`src/rtl/fifo_write_arbiter.sv`:
```
// Round-robin arbiter sharing the FIFO write port among NREQ producers, bursts of up to MAX_BURST beats.
// Define FIFO_ARB_PRIO0_EN to let requester 0 win every arbitration it takes part in.
module fifo_write_arbiter #(
    parameter int NREQ      = 4,
    parameter int W         = 8,
    parameter int MAX_BURST = 4
) (
    input  logic              write_clk,
    input  logic              reset,
    input  logic [NREQ-1:0]   req,
    input  logic [NREQ*W-1:0] req_data,
    input  logic              w_full,
    output logic [NREQ-1:0]   grant,
    output logic [NREQ-1:0]   ack,
    output logic              wr_en,
    output logic [W-1:0]      wr_data,
    output logic              busy
);
    localparam int GW = (NREQ > 1) ? $clog2(NREQ) : 1;
    localparam int BW = $clog2(MAX_BURST + 1);

    typedef enum logic {IDLE, BURST} state_t;

    state_t            state_q, state_d;
    logic [GW-1:0]     gid_q, gid_d;
    logic [GW-1:0]     rr_ptr_q, rr_ptr_d;
    logic [BW-1:0]     beats_q, beats_d;
    logic [NREQ-1:0]   grant_q, grant_d;

    logic [2*NREQ-1:0] rot;
    logic [GW:0]       sum;
    logic [GW-1:0]     winner, next_ptr;
    logic              found, burst_end;

    // Rotate requests so bit 0 is the requester at rr_ptr, then take the first set bit.
    always_comb begin
        rot   = {req, req} >> rr_ptr_q;
        found = 1'b0;
        sum   = '0;
        for (int k = 0; k < NREQ; k++) begin
            if (!found && rot[k]) begin
                found = 1'b1;
                sum   = {1'b0, rr_ptr_q} + (GW+1)'(k);
                if (sum >= (GW+1)'(NREQ))
                    sum = sum - (GW+1)'(NREQ);
            end
        end
        winner = sum[GW-1:0];
`ifdef FIFO_ARB_PRIO0_EN
        if (req[0]) begin
            found  = 1'b1;
            winner = '0;
        end
`endif
        next_ptr = (winner == GW'(NREQ-1)) ? '0 : winner + 1'b1;
    end

    always_ff @(posedge write_clk or posedge reset) begin
        if (reset) begin
            state_q  <= IDLE;
            gid_q    <= '0;
            rr_ptr_q <= '0;
            beats_q  <= '0;
            grant_q  <= '0;
        end else begin
            state_q  <= state_d;
            gid_q    <= gid_d;
            rr_ptr_q <= rr_ptr_d;
            beats_q  <= beats_d;
            grant_q  <= grant_d;
        end
    end

    always_comb begin
        state_d  = state_q;
        gid_d    = gid_q;
        rr_ptr_d = rr_ptr_q;
        beats_d  = beats_q;
        grant_d  = grant_q;
        case (state_q)
            IDLE: begin
                if (found) begin
                    state_d = BURST;
                    gid_d   = winner;
                    beats_d = '0;
                    grant_d = NREQ'(1) << winner;
`ifdef FIFO_ARB_PRIO0_EN
                    // Grants to the priority requester leave the rotation where it was.
                    if (winner != '0)
                        rr_ptr_d = next_ptr;
`else
                    rr_ptr_d = next_ptr;
`endif
                end
            end
            BURST: begin
                if (wr_en)
                    beats_d = beats_q + 1'b1;
                if (burst_end) begin
                    state_d = IDLE;
                    grant_d = '0;
                end
            end
            default: state_d = IDLE;
        endcase
    end

    always_comb begin
        busy      = (state_q == BURST);
        wr_en     = 1'b0;
        if (state_q == BURST)
            wr_en = req[gid_q] & ~w_full;
        ack       = grant_q & {NREQ{wr_en}};
        wr_data   = wr_en ? req_data[gid_q*W +: W] : '0;
        // A request drop wins over a stall, so a full FIFO never pins a vanished owner.
        burst_end = ~req[gid_q] | (wr_en & (beats_q == BW'(MAX_BURST-1)));
    end

    assign grant = grant_q;

endmodule

```
`config.mk`:
```
export PLATFORM = asap7
export DESIGN_NAME = fifo_write_arbiter
export DESIGN_NICKNAME = d
export VERILOG_FILES = /design/src/rtl/fifo_write_arbiter.sv
export SDC_FILE = /design/constraint.sdc
export NUM_CORES = 1
export LEC_CHECK = 0
export CAP_MARGIN = 20
export CELL_PAD_IN_SITES_DETAIL_PLACEMENT = 1
export CELL_PAD_IN_SITES_GLOBAL_PLACEMENT = 2
export CORE_MARGIN = 3
export CORE_UTILIZATION = 35
export CORNER = TC
export CTS_CLUSTER_DIAMETER = 30
export DETAILED_ROUTE_END_ITERATION = 12
export DONT_BUFFER_PORTS = 1
export GPL_TIMING_DRIVEN = 0
export PLACE_DENSITY_LB_ADDON = 0.1
export SLEW_MARGIN = 20
export SYNTH_ARGS = -nofsm -noshare
export SYNTH_HDL_FRONTEND = slang
export SYNTH_SLANG_ARGS = --single-unit
```
`constraint.sdc`:
```
# times in ps, capacitances in fF
create_clock -name write_clk -period 280 [get_ports write_clk]
set_input_delay 14 -clock write_clk [delete_from_list [all_inputs] [get_ports write_clk]]
set_output_delay 14 -clock write_clk [all_outputs]
set_load 5 [all_outputs]
```
### After elaboration in Yosys (flattened, before gate mapping)

Cells that the tools add are included.

* register bits: 12
* word-level logic and storage cells: 69
* bits of input ports: 39

* $lt $le $gt $ge: 5
* multiplexer cells: 26
* shifts and indexed selects: 3
* reduce and logical (&&, ||, !) cells: 9
* bitwise logic cells: 7
* equality and inequality tests: 5
* $add $sub $neg: 9

Operators with widths (count)
* 32-bit by 6-bit indexed part select with 8-bit output: 1
* 2-bit 2-to-1 mux: 9
* 3-bit greater-or-equal comparator, second input constant: 3
* 1-bit 2-to-1 mux: 8
* 4-bit 2-to-1 mux: 2
* 8-bit 2-to-1 mux: 1
* 4-bit case mux with 2 select lines: 1
* 8-bit by 2-bit right shift with 4-bit output: 1
* 2-bit by 1-bit subtractor with 2-bit output, second input constant: 4
* 2-bit by 2-bit adder with 3-bit output, second input constant: 2
* 3-bit 2-to-1 mux: 2
* 3-bit case mux with 2 select lines: 1
* 2-bit AND reduction: 3
* 4-bit AND: 1
* 2-bit != test, second input constant: 2
* 1-bit by 2-bit << shifter with 4-bit output, first input constant: 1
* 2-bit by 1-bit adder with 3-bit output, second input constant: 1
* 3-bit by 1-bit adder with 3-bit output, second input constant: 1
* 3-bit by 2-bit == test with 1-bit output, second input constant: 1
* 2-bit by 3-bit greater-or-equal comparator with 1-bit output, second input constant: 1
* 1-bit logical AND: 3
* 1-bit zero test: 3
* 2-bit by 3-bit < comparator with 1-bit output, second input constant: 1
* 1-bit inverter: 3
* other kinds (7): 8

### Depth between registers and ports, before layout

Gate-level depths: netlist of the first run.

* depth after elaboration: 14
* mapped depth: 7

### Worst setup path before layout of the first run

OpenSTA, ideal clock, no wires.

* kind: reg2out
* start point: register gid_q[0]
* end point: output wr_data[0]
* cell stages (with the launch flop): 7
* path buffers: 2
* slack: 16.6 ps
* data arrival time: 249.4 ps
* cells stage by stage: DFFASRHQNx1 -> BUFx3 -> OA211x2 -> OR4x1 -> BUFx6f -> INVx5 -> OA211x2

* word-level cells in the longest chain between the ends: 5
* elaborated cells between the ends (all ways): 6
* those cells by class: shift (1); mux (4); bitwise (1)

Ends and longest elaborated chain
* start: declaration: RTL line 25 `logic [GW-1:0] gid_q, gid_d;`
* start signal: assignment: RTL line 67 `gid_q <= gid_d;`
* 1-bit binary-select mux with 2-bit select: RTL line 112 `wr_en = req[gid_q] & ~w_full;`
* 1-bit 2-to-1 mux (not written as such): RTL line 112
* 1-bit AND: RTL line 112
* 1-bit 2-to-1 mux: RTL line 111 `if (state_q == BURST)`
* named net wr_en: RTL line 15 `output logic wr_en,`
* 8-bit 2-to-1 mux: RTL line 114 `wr_data = wr_en ? req_data[gid_q*W +: W] : '0;`
* end: declaration: RTL line 16 `output logic [W-1:0] wr_data,`

The timed path passes the listed nets, and every way through them passes these cells. The select of a mux whose other input is x is not followed.

### Worst setup path after layout of the first run

* start point: register gid_q[0]
* end point: output wr_data[7]

The elaborated chain is that of the path after synthesis.

==> run summary, run 1 <==
DR iter-0 viols: 40
Post-synth ARST share: 100%
vias per std cell: 6.44
crit-path max cell delay: 64 ps
M2 Use GR: 6.42%
Core Area: 40.6 sq um
largest area contributor in the netlist: DFFASRHQNx1
R2R setup slack: 4 ps
synth unique cells: 27
pin count of the biggest net entering global routing: 13
Max-Cap Viols: 0
outcome: finished with violations
die height: 12.6 microns
Worst Path Required: 266 ps
Congestion Overflow GR: 0
fin nets: 195
failing checks: setup timing
CTS Buf Count: 3
Ant. Diodes: 0
Clk Latency, worst-skew pair: 42 ps
Hold Vio Cnt, Final: 0
CTS tree: built
area delta synth->final: 23.0%
first-pass GRT wire length: 748 microns
busiest grt layer: M2
Detail Placement HPWL: 417 microns
DRT M2 WL: 165 microns
RSZ-0062 raised after global routing: yes
DP Area: 17.1 sq um
Critical Path AT: 292 ps
Gate Count Post-Synth: 129
main flop type after synthesis: DFFASRHQNx1
routed wl M3: 204 microns
post-DR wirelength/cell: 2.55 microns
Final setup viols: 12
num ports: 57
post-route cell area: 18.7 sq um
Cell Rows: 23
DRC viols: 0
Global Route M4 Usage: 1.99%
period utilization: 109%
grt M3 use: 6.36%
layout cell share with drive strength beyond 1: 45.8%
CTS Root Cell: BUFx2
Crit Path Class: reg -> out
most frequent cells after synthesis: 22 x AO21x1, 19 x AND2x2, 14 x INVx1
CP Launch Type: flip-flop
FMAX: 3270 MHz
most used cell, CP: OA211x2
Tmin final: 306 ps
power share of the sequential group: 22.3%
peak supply drop: 5240 uV
WL final: 513 microns
sw frac: 46.3%
H-tree levels: 1
clock group share of total power: 9.4%
net load switching power: 0.203 mW
Comb power frac: 68.4%
Leak: 13.8 nW
Synth area leaders: DFFASRHQNx1 30%, AO21x1 13%, AND2x2 11%
gr usage total: 3.79%
port bufs: 0
Critical Path Fanout Max: 10
Final Wtd Congestion: 0.506
Clock Skews: 2.64 ps
synthesized area: 15.2 sq um
Num Clock Sinks: 12
initial core utilization: 37.5%
Seq/Total Area, Yosys: 29.9%
number of global-route vias before repair: 1314
critical path cell sequence: BUFx3 > OA211x2 > OR4x1 > BUFx6f > INVx8 > OA211x2
die width: 12.6 microns
Syn. warnings: 1
Worst setup EP type: primary output
min-delay worst type: in -> async
Syn Area/Cell: 0.118 sq um
antenna-violating nets left: 0
Worst-path clk slew: 25 ps
DIE AREA: 159 sq um
final core occ: 46.2%
fill cell count: 309
post-synth top area share: 29.9%
Setup WS post-layout: -26.2 ps
#FFs+latches synth: 12
slew margin rel.: 77.2%
Fin Hold WS: 9.11 ps
drt pass-1 iters: 2
P_int: 0.235 mW
CTS Buffer Depth: 2
WL M4: 49 microns
Slowest-stage cell, CP: DFFASRHQNx1
Power Density: 23400 nW/um^2
Slew Limit Fails: 0
cell with the most instances after synthesis: AO21x1
Via Count: 1295
Worst Tran Pin Value: 72.9 ps
## placed cells by master, fill, tap and decap left out, drive strengths merged, types with 2 or more instances in the layout
master,count
AO221,2
OR4,2
AO32,4
AND2,19
DFFASRHQN,12
OR2,10
NAND2,6
AOI21,2
TIEHI,12
INV,17
AO21,23
OAI21,3
NOR2,6
BUF,19
OA211,11
## cell families after synthesis
kind of cell | synth area share (%)
buf+inv | 8.71
simple gates | 26.0
flops | 29.9
compound gates | 34.1
xor+xnor | 1.05
other cells | 0.287
## final cells by class
type | instances | area [sq um] | share of cell area [%]
Buffer | 5 | 0.539 | 2.88
Clock buffer | 4 | 0.394 | 2.10
Inverter | 16 | 0.889 | 4.75
Multi-Input combinational cell | 95 | 9.55 | 51.0
Sequential cell | 12 | 4.55 | 24.3
Tap cell | 46 | 1.34 | 7.16
Tie cell | 12 | 0.525 | 2.80
Timing Repair Buffer | 10 | 0.860 | 4.59
Timing Repair inverter | 1 | 0.0875 | 0.467
## per-layer routing
layer  share of wire (%)  up-vias
M7                     0        -
M6                     0        0
M5                    18        0
M4                   9.6       47
M3                    40       94
M2                    32      669
M1                     -      485
## flip-flops by register name, summed over array words and instances, names as in the netlist
signal    count
beats_q       3
rr_ptr_q      2
grant         4
gid_q         2
busy          1
## worst max-delay path: cells and delay by family, from the launching register on
family	cells	cell delay, ps
AO/OA/AOI/OAI	2	74
buffers and inverters	3	67
flip-flops	1	64
AND/OR/NAND/NOR	1	42
## what timing repair did
item	CTS	global route
pin swaps	2	0
setup endpoints to repair	13	14
hold buffers	5	0
gates cloned	1	0
setup buffers	5	0
gates resized for setup	9	1
endpoints found under the hold margin	13	0
## power groups by stage
stage	Sequential, mW	Combinational, mW	Clock (mW)
detailed placement	0.0978	0.274	0
global route	0.0996	0.314	0.0432
global placement	0.0969	0.271	0
floorplan	0.0950	0.247	0
CTS	0.0974	0.302	0.0411
finish	0.0974	0.299	0.0411
## path summary, 6_finish.rpt
path / cells past startpoint / to / start
setup / recovery: 6 / wr_data[7] / gid_q[0]$_DFFE_PP0P_
hold / removal: 4 / beats_q[1]$_DFFE_PP0P_ / reset
setup reg to reg: 7 / beats_q[2]$_DFFE_PP0P_ / gid_q[0]$_DFFE_PP0P_
hold reg to reg: 1 / beats_q[2]$_DFFE_PP0P_ / beats_q[2]$_DFFE_PP0P_
max in group asynchronous: 4 / rr_ptr_q[0]$_DFFE_PP0P_ / reset
min in group write_clk: 3 / grant[2]$_DFFE_PP0P_ / req[3]
## through the flow
step	setup WS (ps)	instances	total power [mW]	setup TNS (ps)
finish	-26.2	201	0.438	-279
global route	-36.3	201	0.457	-399
CTS	-27.5	201	0.441	-292
detailed placement	1.45	186	0.372	0
global placement	3.56	186	0.367	0
floorplan	16.6	140	0.342	0
No activity file was read; power rests on OpenSTA's default activity.
==> run 2: changes to the inputs <==
REMOVE_ABC_BUFFERS = 1   (was unset)
==> run 2 against run 1 <==
Net effect: the flow still finishes with violations (setup timing); total power fell by 5.2%; wire length down 2.9%; largest power group unchanged; register-to-register slack worse by 25 ps; maximum frequency is 0.28% lower; flip-flop and latch count unchanged; combinational power fell by 4%; setup slack got worse by 0.85 ps; via count is 0.39% lower; first-iteration DRC count decreased by 15%.
==> run summary, run 2 (synthesized netlist as in run 1, its figures left out) <==
number of global-route vias before repair: 1290 (was 1314)
drt pass-1 iters: 4 (was 2)
DIE AREA: 159 sq um (unchanged)
cell family with most CP delay: compound AO/OA/AOI/OAI gates (unchanged)
outcome: finished with violations (unchanged)
period utilization: 110% (was 109%)
Leak: 13.0 nW (was 13.8 nW)
Num Clock Sinks: 12 (unchanged)
Crit Path Class: reg -> out (unchanged)
min-delay worst type: in -> async (unchanged)
peak supply drop: 4950 uV (was 5240 uV)
total chip power: 0.415 mW (was 0.438 mW)
Worst Tran Pin Value: 70.1 ps (was 72.9 ps)
Clk Latency, worst-skew pair: 40 ps (was 42 ps)
Via Count: 1290 (was 1295)
vias per std cell: 6.45 (was 6.44)
die height: 12.6 microns (unchanged)
post-DR wirelength/cell: 2.49 microns (was 2.55 microns)
gr usage total: 3.68% (was 3.79%)
Congestion Overflow GR: 0 (unchanged)
num ports: 57 (unchanged)
Final Wtd Congestion: 0.493 (was 0.506)
first-pass GRT wire length: 728 microns (was 748 microns)
Setup TNS: -357 ps (was -279 ps)
H-tree levels: 1 (unchanged)
Hold Vio Cnt, Final: 0 (unchanged)
Final setup viols: 15 (was 12)
WL final: 498 microns (was 513 microns)
port bufs: 0 (unchanged)
Critical Path AT: 293 ps (was 292 ps)
slew margin rel.: 78.1% (was 77.2%)
Tmin final: 307 ps (was 306 ps)
CTS Buf Count: 3 (unchanged)
Slew Limit Fails: 0 (unchanged)
Clock Skews: 2.23 ps (was 2.64 ps)
crit-path max cell delay: 61 ps (was 64 ps)
multi-input combinational cell area: 9.56 sq um (was 9.55 sq um)
Worst setup EP type: primary output (unchanged)
CTS Buffer Depth: 2 (unchanged)
DP Area: 16.5 sq um (was 17.1 sq um)
Worst Path Required: 266 ps (about the same)
routed wl M3: 201 microns (was 204 microns)
CP Buf/Inv Count: 2 (was 3)
Setup WS post-layout: -27.0 ps (was -26.2 ps)
Slowest-stage cell, CP: DFFASRHQNx1 (unchanged)
failing checks: setup timing (unchanged)
Max-Cap Viols: 0 (unchanged)
commonest non-fill, non-tap cell in the layout: AO21x1 (unchanged)
FF/Latch Area: 4.55 sq um (unchanged)
critical path cell sequence: BUFx3 > NAND2x1 > OA211x2 > OR4x2 > INVx5 > OA211x2 (was BUFx3 > OA211x2 > OR4x1 > BUFx6f > INVx8 > OA211x2)
antenna-violating nets left: 0 (unchanged)
CTS tree: built (unchanged)
WL M4: 53 microns (was 49 microns)
Reg-to-Reg Start: gid_q[0]$_DFFE_PP0P_ (unchanged)
Setup WS pre-CTS: -65.0 ps (was 1.45 ps)
max reg flops: 4 (unchanged)
RSZ-0062 raised after global routing: yes (unchanged)
DRC viols: 0 (unchanged)
CP Launch Type: flip-flop (unchanged)
final core occ: 45.2% (was 46.2%)
Critical Path Fanout Max: 10 (unchanged)
fin nets: 195 (unchanged)
Cell Rows: 23 (unchanged)
layout cell share with drive strength beyond 1: 46.1% (was 45.8%)
FMAX: 3260 MHz (was 3270 MHz)
initial core utilization: 37.5% (unchanged)
most used cell, CP: OA211x2 (unchanged)
Ant. Diodes: 0 (unchanged)
fill cell count: 284 (was 309)
pin count of the biggest net entering global routing: 18 (was 13)
CP startpoint: gid_q[0]$_DFFE_PP0P_ (unchanged)
commonest non-fill, non-tap cells in the layout: 22 x AO21x1, 19 x AND2x2, 13 x INVx1, 12 x DFFASRHQNx1, 12 x TIEHIx1 (unchanged)
post-route cell area: 18.3 sq um (was 18.7 sq um)
CTS Root Cell: BUFx2 (unchanged)
Detail Placement HPWL: 410 microns (was 417 microns)
DR iter-0 viols: 34 (was 40)
Core Area: 40.6 sq um (unchanged)
area delta synth->final: 20.4% (was 23.0%)
Worst-path clk slew: 20 ps (was 25 ps)
DRT M2 WL: 148 microns (was 165 microns)
die width: 12.6 microns (unchanged)
Power Density: 22600 nW/um^2 (was 23400 nW/um^2)
-- run 2: changes by cell type in the layout (fill, tap and decap cells not counted), sizes merged --
cell	previous run	this run
INV	17	16
-- run 2: worst paths after layout --
kind	to	slack, ps	depth (start not counted)
setup / recovery	wr_data[6]	-27	6
hold / removal	beats_q[2]$_DFFE_PP0P_	14	4
setup reg to reg	beats_q[2]$_DFFE_PP0P_	-21	8
hold reg to reg	beats_q[2]$_DFFE_PP0P_	62	1
max in group asynchronous	gid_q[0]$_DFFE_PP0P_	247	4
min in group write_clk	grant[0]$_DFFE_PP0P_	14	3
-- run 2: metrics by stage --
step	hold WS, ps	std cells
2_1_floorplan	17.6	135
3_3_place_gp	23.8	181
3_5_place_dp	24.4	181
4_1_cts	13.1	198
5_1_grt	13.1	200
6_report	13.8	200
-- run 2: report_power, final --
group / internal, mW / switching (mW) / leakage (nW)
logic: 0.134 / 0.154 / 10.8
registers: 0.0750 / 0.0254 / 1.96
clock network: 0.0111 / 0.0152 / 0.205
total: 0.220 / 0.195 / 13.0
-- run 2: routing by layer --
layer | up-vias | track usage, % | share of wire (%)
M7 | - | 0 | 0
M6 | 0 | 0 | 0
M1 | 484 | - | -
M2 | 669 | 6.10 | 30
M4 | 45 | 2.13 | 11
M5 | 0 | 4.26 | 19
M3 | 92 | 6.04 | 40
-- run 2: final cells by class --
type / count / share of cell area, %
tie: 12 / 2.86
inverter: 16 / 4.45
timing repair buffer: 16 / 7.23
tap: 46 / 7.31
multi-input combinational: 95 / 52.1
sequential: 12 / 24.8
clock buffer: 3 / 1.19
-- run 2: worst reg2reg max path, delay by kind of cell, from the launching register on --
kind | cells | stage delay, ps
buffers and inverters | 3 | 89
AO/OA/AOI/OAI | 3 | 70
AND/OR/NAND/NOR | 2 | 66
flip-flops | 1 | 61
-- run 2: timing repair --
action	CTS	global route
pin swaps	9	7
endpoints found under the hold margin	13	0
hold buffers	5	0
endpoints found under the setup margin	20	15
setup buffers	9	2
resized for setup	3	3
==> run 3: changes to the inputs <==
PLACE_DENSITY = 0.76   (was unset)
PLACE_DENSITY_LB_ADDON = unset   (was 0.1)
==> run 3 against run 2 <==
Net effect: clock skew is 1.1 ps higher; non-clock buffer count fell by 2; via count is 0.47% lower; highest routed layer unchanged; wire length increased by 1.4%; the run still ends with setup timing unresolved; utilization is 0.14 points lower; clock-buffer cell count unchanged; largest power group unchanged.
==> run summary, run 3 (synthesized netlist as in run 1, its figures left out) <==
CP Launch Type: flip-flop (unchanged)
Crit Path Class: reg -> out (unchanged)
CTS Buffer Depth: 2 (unchanged)
commonest non-fill, non-tap cell in the layout: AO21x1 (unchanged)
Critical Path AT: 295 ps (was 293 ps)
final core occ: 45.1% (was 45.2%)
DP Area: 16.5 sq um (unchanged)
port bufs: 0 (unchanged)
first-pass GRT wire length: 741 microns (was 728 microns)
die height: 12.6 microns (unchanged)
pin count of the biggest net entering global routing: 18 (unchanged)
Setup WS post-layout: -28.6 ps (was -27.0 ps)
Power Density: 22700 nW/um^2 (was 22600 nW/um^2)
commonest non-fill, non-tap cells in the layout: 22 x AO21x1, 19 x AND2x2, 13 x INVx1, 12 x DFFASRHQNx1, 12 x TIEHIx1 (unchanged)
CTS Root Cell: BUFx2 (unchanged)
Tmin final: 309 ps (was 307 ps)
WL final: 505 microns (was 498 microns)
antenna-violating nets left: 0 (unchanged)
CTS tree: built (unchanged)
Critical Path Fanout Max: 10 (unchanged)
DR iter-0 viols: 29 (was 34)
Leak: 13.1 nW (was 13.0 nW)
period utilization: 110% (about the same)
Core Area: 40.6 sq um (unchanged)
grt M3 use: 6.77% (was 6.04%)
initial core utilization: 37.5% (unchanged)
vias per std cell: 6.48 (was 6.45)
M2 Use GR: 6.17% (was 6.10%)
min-delay worst type: in -> async (unchanged)
Ant. Diodes: 0 (unchanged)
gr usage total: 3.75% (was 3.68%)
peak supply drop: 5620 uV (was 4950 uV)
fin nets: 193 (was 195)
Worst Tran Pin Value: 70.8 ps (was 70.1 ps)
Cell Rows: 23 (unchanged)
drt pass-1 iters: 4 (unchanged)
FMAX: 3240 MHz (was 3260 MHz)
Worst setup EP type: primary output (unchanged)
Final setup viols: 14 (was 15)
busiest grt layer: M3 (was M2)
failing checks: setup timing (unchanged)
Setup WS pre-CTS: -60.8 ps (was -65.0 ps)
Clock Skews: 3.35 ps (was 2.23 ps)
Max-Cap Viols: 0 (unchanged)
die width: 12.6 microns (unchanged)
Num Clock Sinks: 12 (unchanged)
H-tree levels: 1 (unchanged)
Slew Limit Fails: 0 (unchanged)
post-DR wirelength/cell: 2.55 microns (was 2.49 microns)
RSZ-0062 raised after global routing: yes (unchanged)
Fin Hold WS: 12.1 ps (was 13.8 ps)
DRC viols: 0 (unchanged)
slew margin rel.: 77.9% (was 78.1%)
Setup TNS: -293 ps (was -357 ps)
Congestion Overflow GR: 0 (unchanged)
post-route cell area: 18.3 sq um (about the same)
Via Count: 1284 (was 1290)
Hold Vio Cnt, Final: 0 (unchanged)
area delta synth->final: 20.0% (was 20.4%)
DIE AREA: 159 sq um (unchanged)
max reg flops: 4 (unchanged)
fill cell count: 296 (was 284)
CTS Buf Count: 3 (unchanged)
Detail Placement HPWL: 413 microns (was 410 microns)
num ports: 57 (unchanged)
outcome: finished with violations (unchanged)
Worst Path Required: 266 ps (about the same)
Global Route M4 Usage: 2.13% (unchanged)
layout cell share with drive strength beyond 1: 45.4% (was 46.1%)
Final Wtd Congestion: 0.491 (was 0.493)
Worst-path clk slew: 22 ps (was 20 ps)
Clk Latency, worst-skew pair: 41 ps (was 40 ps)
number of global-route vias before repair: 1307 (was 1290)
[run 3: layout make-up]
| class | instances | area [sq um] | area share [%] |
|---|---|---|---|
| tap | 46 | 1.34 | 7.34 |
| inverter | 16 | 0.816 | 4.47 |
| timing repair buffer | 14 | 1.27 | 6.94 |
| tie | 12 | 0.525 | 2.87 |
| clock buffer | 3 | 0.219 | 1.20 |
| multi-input combinational | 95 | 9.56 | 52.3 |
| sequential | 12 | 4.55 | 24.9 |
[run 3: what timing repair did]
| item | CTS | global route |
|---|---|---|
| pin swaps | 9 | 5 |
| hold endpoints to repair | 13 | 0 |
| hold buffers | 5 | 0 |
| gates resized for setup | 8 | 0 |
| setup buffers | 9 | 0 |
| setup endpoints to repair | 20 | 14 |
[run 3: power by group]
part	total (mW)	internal [mW]	switching (mW)
clock network	0.0268	0.0111	0.0157
logic	0.285	0.132	0.152
registers	0.103	0.0750	0.0280
[run 3: critical path: stages (launching register included)]
cell         delay [ps]
DFFASRHQNx1          81
OA211x2              52
OR4x2                56
INVx5                20
OA211x2              42
[run 3: routing by layer]
metal	part of all wire, %	vias up	wire (microns)
M1	-	480	-
M7	0	-	0
M3	43	91	219
M2	30	670	151
M5	17	0	84
M6	0	0	0
M4	9.7	43	49
[run 3: worst paths after layout]
check / startpoint / cells after the start / endpoint / slack [ps]
worst max-delay path: gid_q[1]$_DFFE_PP0P_ / 4 / wr_data[2] / -29
worst min-delay path: reset / 4 / rr_ptr_q[1]$_DFFE_PP0P_ / 12
worst max register to register: gid_q[1]$_DFFE_PP0P_ / 6 / beats_q[1]$_DFFE_PP0P_ / -10
worst min register to register: beats_q[2]$_DFFE_PP0P_ / 1 / beats_q[2]$_DFFE_PP0P_ / 62
max in group asynchronous: reset / 4 / rr_ptr_q[0]$_DFFE_PP0P_ / 247
min in group write_clk: req[3] / 3 / grant[3]$_DFFE_PP0P_ / 13
[run 3: per-stage QoR]
stage	power (mW)	std cells
floorplan	0.326	135
global placement	0.350	181
detailed placement	0.356	181
CTS	0.418	198
global route	0.433	198
finish	0.414	198
